--- config.mk ---
export PLATFORM = asap7
export DESIGN_NAME = output_sample
export DESIGN_NICKNAME = d
export VERILOG_FILES = /design/src/rtl/output_sample_pkg.sv /design/src/rtl/sample_ticker.sv /design/src/rtl/output_sample.sv
export SDC_FILE = /design/constraint.sdc
export NUM_CORES = 1
export LEC_CHECK = 0
export BUFFER_PORTS_ARGS = -buffer_cell BUFx4_ASAP7_75t_R
export CORE_UTILIZATION = 62
export CORNER = TC
export CTS_CLUSTER_SIZE = 10
export DETAILED_ROUTE_END_ITERATION = 8
export PLACE_DENSITY = 0.82
export SLEW_MARGIN = 10
export SYNTH_ARGS = -nofsm -noshare
export SYNTH_HDL_FRONTEND = slang
export SYNTH_SLANG_ARGS = --single-unit
--- constraint.sdc ---
# times in ps, capacitances in fF
create_clock -name CLK -period 791 [get_ports CLK]
set_clock_uncertainty 20 [all_clocks]
set_input_delay 39.55 -clock CLK [delete_from_list [all_inputs] [get_ports CLK]]
set_output_delay 39.55 -clock CLK [all_outputs]
set_load 1 [all_outputs]
--- src/rtl/output_sample_pkg.sv ---
// Shared constants and helpers for the windowed input sampler.
// No logic; no latency; no backpressure.
// Holds the period-register width, parameter limits and sum-width rule.
package output_sample_pkg;

    localparam int PERIOD_W  = 16;
    localparam int WIDTH_MIN = 1;
    localparam int DEPTH_MIN = 1;
    localparam int DEPTH_MAX = 8;
    localparam int SUM_W_MAX = 16;

    // Window of 2^depth samples of w bits never needs more than w+depth bits.
    function automatic int sum_width(input int w, input int d);
        return w + d;
    endfunction

endpackage

--- src/rtl/sample_ticker.sv ---
// Sample-period pacer: strobes once every period+1 cycles.
// Strobe is combinational from the counter, so the counter acts on the same edge.
// No backpressure; a lowered period wraps at the next compare.
module sample_ticker
    import output_sample_pkg::*;
(
    input  logic                CLK,
    input  logic                RST,
    input  logic [PERIOD_W-1:0] period,
    output logic                strobe
);

    logic [PERIOD_W-1:0] cnt;

    // >= rather than == so shrinking the period mid-count still wraps.
    assign strobe = (cnt >= period);

    always_ff @(posedge CLK or posedge RST) begin
        if (RST) begin
            cnt <= '0;
        end else if (strobe) begin
            cnt <= '0;
        end else begin
            cnt <= cnt + PERIOD_W'(1);
        end
    end

endmodule

--- src/rtl/output_sample.sv ---
// Windowed sampler: circular history of 2^DEPTH samples, running sum, readback.
// Sum updates on the strobe edge; readback is registered (1 cycle).
// No handshake; input_1 must be stable at every strobe edge.
module output_sample
    import output_sample_pkg::*;
#(
    parameter int WIDTH = 8,
    parameter int DEPTH = 4
) (
    input  logic                CLK,
    input  logic                RST,
    input  logic [WIDTH-1:0]    input_1,
    input  logic [DEPTH-1:0]    input_2,
    input  logic [PERIOD_W-1:0] input_3,
    output logic [15:0]         out_1,
    output logic [WIDTH-1:0]    out_2
);

    localparam int SUM_W   = sum_width(WIDTH, DEPTH);
    localparam int ENTRIES = 1 << DEPTH;

    logic                strobe;
    logic [WIDTH-1:0]    hist [ENTRIES];
    logic [DEPTH-1:0]    wptr;
    logic [SUM_W-1:0]    sum;
    logic [DEPTH-1:0]    rd_idx;

    sample_ticker u_ticker (
        .CLK    (CLK),
        .RST    (RST),
        .period (input_3),
        .strobe (strobe)
    );

    // Offset 0 is the entry just behind the write pointer.
    assign rd_idx = wptr - DEPTH'(1) - input_2;
    assign out_1  = 16'(sum);

    always_ff @(posedge CLK or posedge RST) begin
        if (RST) begin
            for (int i = 0; i < ENTRIES; i++) begin
                hist[i] <= '0;
            end
            wptr  <= '0;
            sum   <= '0;
            out_2 <= '0;
        end else begin
            out_2 <= hist[rd_idx];
            if (strobe) begin
                // Evicted entry is zero until the window first fills.
                hist[wptr] <= input_1;
                sum        <= sum + SUM_W'(input_1) - SUM_W'(hist[wptr]);
                wptr       <= wptr + DEPTH'(1);
            end
        end
    end

endmodule

== After elaboration in Yosys (flattened, before gate mapping) ==
Cells that the tools add are included.

* Add/subtract/negate cells: 6
* Multiply operators: 0
* Divide/modulo/power cells: 0
* $lt $le $gt $ge: 4
* Equality and inequality tests: 0
* Shift-type cells: 0
* Multiplexer cells: 10
* Bitwise gates (word level): 2
* Reduce and logical (&&, ||, !) cells: 1

{| class="wikitable"
|+ Operators by type and width
! kind !! count
|-
| $bwmux 128 || 1
|-
| $bmux 8 s4 || 2
|-
| $mux 8 || 5
|-
| $demux 8 s4 || 1
|-
| $add 16x1->16 const B || 1
|-
| $ge 16x16->1 || 1
|-
| $mux 16 || 1
|-
| $add 12x8->12 || 1
|-
| $sub 12x8->12 || 1
|-
| $ge 5x5->1 const B || 2
|-
| $not 4->5 || 2
|-
| $lt 5x1->1 const B || 1
|-
| $add 4x1->4 const B || 1
|-
| $sub 4x1->4 const B || 1
|-
| $sub 4x4->4 || 1
|-
| $logic_and 1x1->1 || 1
|}

* Register bits: 168
* Bits in latches: 0
* Bits in writable memories: 0
* ROM bits: 0
* Output and inout bits: 24
* Word-level logic and storage cells: 43
* Memories kept: 0

== Depth between registers and ports, before layout ==
Gate-level depths: netlist of run 1.

* Depth after elaboration: 6
* Gate-level depth with buffers: 19

== By module ==
Synthesis of run 1 repeated with hierarchy kept, for this count alone.

* Cell total of the unflattened synthesis: 1,251
* Area, all modules: 164.346 um^2

{| class="wikitable"
|+ By module, submodules not included
! module !! times used !! cells an instance !! area an instance (um^2)
|-
| output_sample || 1 || 1,144 || 148.410
|-
| sample_ticker || 1 || 107 || 15.936
|}

== Worst setup path before layout of run 1 ==
OpenSTA, ideal clock, no wires.

* Kind: register -> register
* From: register wptr[1]
* To: register sum[9]
* Library setup time: 18.9 ps
* Arrival: 697.9 ps
* Path slack: 54.2 ps
* Stages on the path, launching flop included: 20
* Period minus slack after synthesis: 736.8 ps
* Cell sequence: DFFASRHQNx1 > BUFx2 > BUFx2 > BUFx2 > BUFx2 > OA211x2 > AO21x1 > OA211x2 > NOR2x1 > FAx1 > INVx1 > FAx1 > FAx1 > MAJx2 > AO21x1 > OA211x2 > OA21x2 > OR5x1 > OA21x2 > XNOR2x2

* Cells in the longest elaborated chain, start to end: 5

{| class="wikitable"
|+ Ends and longest elaborated chain
! what !! RTL line !! text
|-
| start, declared || output_sample.sv:24 || <nowiki>logic [DEPTH-1:0] wptr;</nowiki>
|-
| start signal, assigned || output_sample.sv:53 || <nowiki>wptr <= wptr + DEPTH'(1);</nowiki>
|-
| $not 4->5 (not written as such) || output_sample.sv:52 || <nowiki>sum <= sum + SUM_W'(input_1) - SUM_W'(hist[wptr]);</nowiki>
|-
| $bmux 8 s4 || output_sample.sv:52 ||
|-
| $mux 8 (not written as such) (2 in series) || output_sample.sv:52 ||
|-
| $sub 12x8->12 || output_sample.sv:52 ||
|-
| end signal, assigned || output_sample.sv:52 ||
|-
| end, declared || output_sample.sv:25 || <nowiki>logic [SUM_W-1:0] sum;</nowiki>
|}

No other way between the ends. The select of a mux whose other input is x is not followed.
A chain may end at the register's enable or synchronous reset.

== Worst setup path after layout of run 1 ==
Same ends and word-level chain as after synthesis.

==> impl_metrics.toml, run 1 <==
[global_route]
grt_max_degree = 90
grt_overflow = 0
grt_pass1_wl_um = 5320
grt_usage = 0.127
grt_pass1_vias = 10100

[setup_path]
rr_startpoint = "wptr[1]"
rrSetupSlack_ps = 76
crit_cells = 17
path_max_fanout = 42
critical_path.top_delay_family = "adder cells"
cp_slowest_cell = "DFFASRHQNx1"
cp.buffers_inverters = 2
crit_required_ps = 838
worstSetupEndpointType = "flop"
r2r_end = "sum[9]"
criticalPathCategory = "reg2reg"
cp.arrival_ps = 762
path_cells = "BUFx6f, NAND2x1, OA211x2, OR3x1, OA211x2, NOR2x1, FAx1, INVx1, FAx1, FAx1, MAJx2, AO21x1, OA211x2, OA31x2, OR5x1, OA21x2, XNOR2x2"
r2r_cells = 17
cp-start-kind = "flop"
crit_path_max_incr_delay_ps = 70
startpoint = "wptr[1]"

[drt]
routed_wl_um = 3430
viasPerCell = 7.76
firstDrtPassIters = 4
wl_per_cell_um = 2.29
drc = 0
ant_nets = 0
vias = 11700
drtIter0Drc = 293

[synth]
ys_ff_latch = 168
netlist_area_sq_um = 160
syn_inst = 1192
ys_seq_area_frac = 0.399
avgSynthCellArea_sq_um = 0.134
yosysUniqueCellTypes = 35
ys.warnings.count = 1

[die]
dieArea_sq_um = 326
die_w_um = 18.1
die_height_um = 18.1
ios = 54
rows = 59
core-area_sq_um = 255
start_util = 0.627

[timing]
min_period_ps = 715
tightest_slew_ps = 279
slew_headroom = 0.128
period_share = 0.904
tns_ps = 0
drv_slew = 0
rsz0062_at_grt = "false"
finalSetupViolCount = 0
finalHoldViolations = 6
whs_ps = -12.8
max_freq_ghz = 1.40

[finish]
mostFrequentLayoutCells = "243 x NAND2x1, 168 x DFFASRHQNx1, 168 x TIEHIx1"
mostFrequentLayoutCell = "NAND2x1"
final_area_sq_um = 176
n_fill_cell = 1345
nNetsFinal = 1412
area_growth_syn_to_layout_pct = 10.4
antenna_cells = 0
final_core_util = 0.692
drive_above_1_share = 0.343

[pwr]
p_per_area_nw_per_um2 = 4190
peakVddDrop_mv = 2.46
power.total_mw = 0.738
p_leak_nw = 117

[run_status]
status = "finished, violations left"
violations = "hold timing"

[place]
dp_hpwl_um = 2250
numPortBuffers = 49
dpl_cell_area_sq_um = 169
finalWeightedCongestion = 0.573

[clock_network]
cts.repair.resized = 0
cts_tree = "built"
cts_num_sinks = 168
cts_buffers = 17
clk_latency_ps = 88
cts_root_buf = "BUFx4"
clk_pin_slew_ps = 18
clock_path_buffers = 2
htreeDepth = 4

[run]
cap_violations = 0

[worst_hold_path]
hold_class = "in2async"
routing by layer:
| layer | GRT usage | vias up | wire length, um |
|---|---|---|---|
| M1 | - | 4160 | - |
| M2 | 0.310 | 6523 | 1180 |
| M3 | 0.264 | 908 | 1760 |
| M4 | 0.0282 | 62 | 446 |
| M5 | 0.0200 | 0 | 52 |
| M6 | 0 | 0 | 0 |
| M7 | 0 | - | 0 |
cells in the mapped netlist, drive strengths merged:
library cell | number | share of area
OA222 | 1 | 0.0011
AND2 | 32 | 0.018
OR2 | 10 | 0.0055
OA21 | 157 | 0.10
OA22 | 5 | 0.0046
TIELO | 1 | 0.00027
XNOR2 | 24 | 0.024
INV | 114 | 0.031
OAI22 | 5 | 0.0046
AO21 | 61 | 0.033
AND4 | 4 | 0.0026
OR5 | 5 | 0.0037
AND3 | 13 | 0.0071
AOI22 | 1 | 0.00091
XOR2 | 7 | 0.0070
MAJ | 6 | 0.0049
AO222 | 1 | 0.0011
OR3 | 48 | 0.026
DFFASRHQN | 168 | 0.40
BUF | 98 | 0.054
TIEHI | 1 | 0.00027
NOR2 | 22 | 0.012
OR4 | 16 | 0.010
AO22 | 2 | 0.0016
OA31 | 1 | 0.0014
OAI21 | 21 | 0.015
OA211 | 112 | 0.082
AO221 | 2 | 0.0018
NAND2 | 243 | 0.13
FA | 11 | 0.014
worst min-delay path, stage by stage:
cell and delay, ps:
BUFx2 15, BUFx4 24, BUFx2 21, INVx4 37
cells by family (layout without fill, tap and decap cells):
kind of cell / Yosys count / after routing / synth area share
AND/OR/NAND/NOR: 393 / 393 / 0.218
AO/OA/AOI/OAI: 369 / 369 / 0.248
flip-flops: 168 / 168 / 0.399
XOR/XNOR: 31 / 31 / 0.0313
adder cells (fa/ha/maj): 17 / 17 / 0.0190
buffers and inverters: 212 / 234 / 0.0848
other: 2 / 172 / 0.000548
layout make-up:
cell class | instances | area [sq um] | share of cell area
multi-input cells | 810 | 82.4 | 0.468
clock inverters | 9 | 1.59 | 0.00901
flip-flops and latches | 168 | 63.7 | 0.361
inverters | 114 | 5.03 | 0.0285
well taps | 118 | 3.44 | 0.0195
clock buffers | 23 | 4.27 | 0.0242
tie cells | 172 | 7.52 | 0.0427
repair buffers | 88 | 8.33 | 0.0472
worst max-delay path by stage:
stage               endpoint  slack [ps]
floorplan             sum[9]          54
global placement      sum[9]          94
detailed placement    sum[9]          85
CTS                   sum[9]          81
global route          sum[9]          55
finish                sum[9]          76
power breakdown:
group	switching (mW)	total [mW]	internal, mW
clock	0.105	0.222	0.117
sequential	0.0268	0.264	0.237
combinational	0.117	0.252	0.135
repair_timing:
action / 4_1_cts / 5_1_grt
hold endpoints to repair: 207 / 0
setup endpoints to repair: 0 / 0
hold buffers: 26 / 0
setup buffers: 0 / 0
stage by stage:
stage | cells | setup slack (ps)
final | 1502 | 75.7
after global routing | 1502 | 55.0
after CTS | 1502 | 81.3
after detailed placement | 1444 | 85.3
after global placement | 1444 | 94.2
after floorplan | 1362 | 54.2
registers in the layout, summed over array words and instances (netlist names):
signal and flops:
u_ticker.cnt 16, out_2 8, sum 12, wptr 4
hist 128
(Power assumes the default switching activity.)
==> run 2: changes to the inputs <==
--- a/config.mk
+++ b/config.mk
@@ -10,6 +10,7 @@
 export CORNER = TC
 export CTS_CLUSTER_SIZE = 10
 export DETAILED_ROUTE_END_ITERATION = 8
+export HOLD_SLACK_MARGIN = 2.0
 export PLACE_DENSITY = 0.82
 export SLEW_MARGIN = 10
 export SYNTH_ARGS = -nofsm -noshare
==> run 2 against run 1 <==
Effect of this change: the run now ends clean; routed wire length increased by 0.55%; setup slack got worse by 0.59 ps; first-iteration DRC count is 5.1% lower; combinational power hardly changed; cell count decreased by 0.27%; cell area shrank 0.17%; count of clock-buffer cells in the layout unchanged; die area unchanged; critical path type unchanged; largest power group unchanged; highest routed layer unchanged.
==> impl_metrics.toml, run 2 (synthesis gave the netlist of run 1 again) <==
[timing]
finalSetupViolCount = 0
finalHoldViolations = 0
worst_slack_ps = 75.1
rsz0062_at_grt = "false"
min_period_ps = 716
tns_ps = 0
slew_headroom = 0.103
drv_slew = 0
tightest_slew_ps = 287
period_share = 0.905
max_freq_ghz = 1.40

[die]
die_height_um = 18.1
die_w_um = 18.1
ios = 54
start_util = 0.627
core-area_sq_um = 255
dieArea_sq_um = 326
rows = 59

[clock_network]
cts_tree = "built"
cts_buffers = 17
htreeDepth = 4
cts_num_sinks = 168
clock_path_buffers = 2
clk_latency_ps = 88
clk_pin_slew_ps = 19
cts_root_buf = "BUFx4"
cts.repair.resized = 0

[place]
dpl_cell_area_sq_um = 169
finalWeightedCongestion = 0.573
dp_hpwl_um = 2250
numPortBuffers = 49
place_ws_ps = 85.3

[drt]
wl_per_cell_um = 2.31
ant_nets = 0
routed_wl_um = 3450
viasPerCell = 7.74
drc = 0
drtIter0Drc = 278
firstDrtPassIters = 4
vias = 11600

[setup_path]
path_cells = "BUFx6f, NAND2x1, OA211x2, OR3x1, OA211x2, NOR2x1, FAx1, INVx1, FAx1, FAx1, MAJx2, AO21x1, OA211x2, OA21x2, OR5x1, OA21x2, XNOR2x2"
worstSetupEndpointType = "flop"
critical_path.top_delay_family = "adder cells"
crit_path_max_incr_delay_ps = 70
cp.buffers_inverters = 2
crit_required_ps = 837
cp.arrival_ps = 762
cp_slowest_cell = "DFFASRHQNx1"
cp-start-kind = "flop"
path_max_fanout = 42
criticalPathCategory = "reg2reg"

[run]
cap_violations = 0

[worst_hold_path]
hold_class = "in2async"

[global_route]
grt_pass1_wl_um = 5330
grt_max_degree = 90
grt_usage = 0.128
grt_pass1_vias = 10000
grt_overflow = 0

[finish]
nNetsFinal = 1408
mostFrequentLayoutCell = "NAND2x1"
n_fill_cell = 1345
area_growth_syn_to_layout_pct = 10.2
largest_register_ffs = 128
mostFrequentLayoutCells = "243 x NAND2x1, 168 x DFFASRHQNx1, 168 x TIEHIx1"
drive_above_1_share = 0.341
final_area_sq_um = 176
top_register = "hist"
antenna_cells = 0
largestRegisters = "hist x128, u_ticker.cnt x16, sum x12"

[pwr]
peakVddDrop_mv = 2.46
p_leak_nw = 116
power.total_mw = 0.737
p_per_area_nw_per_um2 = 4190

[run_status]
status = "completed"
## run 2: what timing repair did
item                       4_1_cts  5_1_grt
setup buffers                    0        0
hold buffers                    21        1
setup endpoints to repair        0        0
hold endpoints to repair       207        6
## run 2: worst register-to-register path, delay by kind of cell (launching register included)
kind / cells / stage delay [ps]
AOI/OAI and AO/OA: 6 / 191
xor gates and xnor gates: 1 / 28
adders and majority gates: 4 / 205
buffers and inverters: 2 / 62
DFF: 1 / 70
and+or+nand+nor: 4 / 121
## run 2: layout make-up
| type | instances | area [sq um] | share of cell area |
|---|---|---|---|
| repair buffers | 84 | 8.03 | 0.0456 |
| clock inverters | 9 | 1.59 | 0.00903 |
| inverters | 114 | 5.03 | 0.0286 |
| clock buffers | 23 | 4.27 | 0.0243 |
| tie cells | 172 | 7.52 | 0.0427 |
| multi-input cells | 810 | 82.4 | 0.468 |
| flip-flops and latches | 168 | 63.7 | 0.362 |
| well taps | 118 | 3.44 | 0.0195 |
## run 2: stage by stage
step,std cells,utilization,hold slack (ps)
after floorplan,1362,-,30.2
after global placement,1444,0.662,50.2
after detailed placement,1444,0.662,50.1
after CTS,1497,0.691,5.87
after global routing,1498,0.691,4.92
final,1498,0.691,1.23
## run 2: layer usage
layer	global-route usage	up-vias	wire [um]
M1	-	4152	-
M2	0.312	6484	1190
M3	0.264	890	1760
M4	0.0287	74	429
M5	0.0230	0	67
M6	0	0	0
M7	0	-	0
## run 2: final timing paths
check / startpoint / end / slack (ps) / cells after the start
worst max-delay path: wptr[1] / sum[9] / 75 / 17
worst min-delay path: RST / out_2[1] / 1 / 5
worst max register to register: wptr[1] / sum[9] / 75 / 17
worst min register to register: hist[13] / hist[13] / 50 / 2
max in group asynchronous: RST / hist[74] / 584 / 6
min in group CLK: input_1[0] / hist[80] / 8 / 4
## run 2: where the power goes
group | internal [mW] | switching (mW)
registers | 0.237 | 0.0268
logic | 0.134 | 0.117
clock network | 0.117 | 0.105
total | 0.489 | 0.248
==> run 3: changes to the inputs <==
--- a/config.mk
+++ b/config.mk
@@ -12,6 +12,7 @@
 export DETAILED_ROUTE_END_ITERATION = 8
 export HOLD_SLACK_MARGIN = 2.0
 export PLACE_DENSITY = 0.82
+export RECOVER_POWER = 100
 export SLEW_MARGIN = 10
 export SYNTH_ARGS = -nofsm -noshare
 export SYNTH_HDL_FRONTEND = slang
==> run 3 against run 2 <==
Effect of this change: core utilization shrank 0.063 points; sequential share of layout area barely moved; sequential power about the same; the run now ends with capacitance limit, slew limit unresolved; highest routed layer unchanged; die area stayed put; via count up 0.41%; register-to-register slack is essentially flat; non-clock buffer count is the same.
==> impl_metrics.toml, run 3 (synthesis gave the netlist of run 1 again) <==
[run_status]
violations = "capacitance limit, slew limit"
status = "finished, violations left"

[clock_network]
clock_path_buffers = 2
cts_tree = "built"
htreeDepth = 4
cts_root_buf = "BUFx4"
cts_num_sinks = 168
postCtsSetupBuffers = 0
cts_buffers = 17
clk_pin_slew_ps = 17
clk_latency_ps = 87

[worst_hold_path]
hold_class = "in2reg"
hp-start = "input_1[0]"

[drt]
firstDrtPassIters = 4
routed_wl_um = 3460
vias = 11600
drtIter0Drc = 294
ant_nets = 0
viasPerCell = 7.78
drc = 0
wl_per_cell_um = 2.31

[finish]
final_core_util = 0.691
largest_register_ffs = 128
mostFrequentLayoutCell = "NAND2x1"
nNetsFinal = 1408
multiInputGateArea_sq_um = 82.4
top_register = "hist"
drive_above_1_share = 0.341
register_area_sq_um = 63.7
area_growth_syn_to_layout_pct = 10.1
mostFrequentLayoutCells = "243 x NAND2x1, 168 x DFFASRHQNx1, 168 x TIEHIx1"
n_fill_cell = 1351
antenna_cells = 0
largestRegisters = "hist x128, u_ticker.cnt x16, sum x12"

[setup_path]
rr_startpoint = "wptr[1]"
crit_required_ps = 837
worstSetupEndpointType = "flop"
cp.arrival_ps = 761
startpoint = "wptr[1]"
cp-start-kind = "flop"
criticalPathCategory = "reg2reg"
rrSetupSlack_ps = 76
path_max_fanout = 42

[die]
core-area_sq_um = 255
ios = 54
die_w_um = 18.1
die_height_um = 18.1
start_util = 0.627
dieArea_sq_um = 326
rows = 59

[timing]
max_freq_ghz = 1.40
min_period_ps = 715
finalSetupViolCount = 0
rsz0062_at_grt = "false"
tightest_slew_ps = 740
period_share = 0.903
finalHoldViolations = 0
drv_slew = 171
whs_ps = 8.52
tns_ps = 0
slew_headroom = -1.31

[pwr]
peakVddDrop_mv = 2.46
p_per_area_nw_per_um2 = 4200
p_leak_nw = 116
power.total_mw = 0.738

[place]
dp_hpwl_um = 2250
finalWeightedCongestion = 0.573
numPortBuffers = 49

[global_route]
grt_overflow = 0
grt_pass1_wl_um = 5330
grt_max_degree = 90
grt_pass1_vias = 10000
grt_usage = 0.128

[run]
cap_violations = 1
run 3: changes by cell type in the layout (fill, tap and decap cells not counted):
| cell | change |
|---|---|
| BUFx3 | -3 |
| INVx1 | +1 |
| BUFx2 | +4 |
| BUFx6f | -1 |
| INVx4 | -1 |
run 3: area by class of cell:
cell class                 instances  area share
inverter                         114      0.0284
timing repair buffer              84      0.0450
sequential                       168       0.362
tie                              172      0.0428
tap                              118      0.0196
clock buffer                      23      0.0243
clock inverter                     9     0.00904
multi-input combinational        810       0.469
run 3: metrics by stage:
stage               setup WS (ps)  cells  cell area (sq um)
floorplan                    54.2   1362                167
global placement             94.2   1444                169
detailed placement           85.3   1444                169
CTS                          81.6   1497                176
global route                 55.0   1498                176
finish                       76.4   1498                176
run 3: worst max-delay path, cell delays in order, from the launching register on:
cell and delay, ps:
DFFASRHQNx1 70, BUFx6f 42, NAND2x1 14, OA211x2 36
OR3x1 29, OA211x2 37, NOR2x1 19, FAx1 66
INVx1 19, FAx1 53, FAx1 46, MAJx2 38
AO21x1 25, OA211x2 42, OA21x2 30, OR5x1 48
OA21x2 21, XNOR2x2 28
run 3: final timing paths:
check / depth (start not counted) / end
hold / removal: 4 / hist[80]
max in group asynchronous: 6 / hist[74]
setup / recovery: 17 / sum[9]
hold reg to reg: 2 / hist[13]
min in group asynchronous: 5 / out_2[1]
setup reg to reg: 17 / sum[9]
run 3: timing repair:
item / CTS / global route
endpoints found under the hold margin: 207 / 6
gates resized for setup: 0 / 0
hold buffers: 21 / 1
run 3: where the power goes:
group | total, mW | switching, mW | internal [mW]
registers | 0.265 | 0.0268 | 0.238
logic | 0.252 | 0.117 | 0.134
clock network | 0.221 | 0.104 | 0.117
total | 0.738 | 0.248 | 0.489
run 3: layer usage:
metal  global-route usage  routed length [um]  share of wire  up-vias
M4                 0.0287                 439           0.13       69
M5                 0.0230                  65          0.019        0
M2                  0.312                1190           0.34     6499
M1                      -                   -              -     4152
M3                  0.264                1770           0.51      927
M7                      0                   0              0        -
M6                      0                   0              0        0
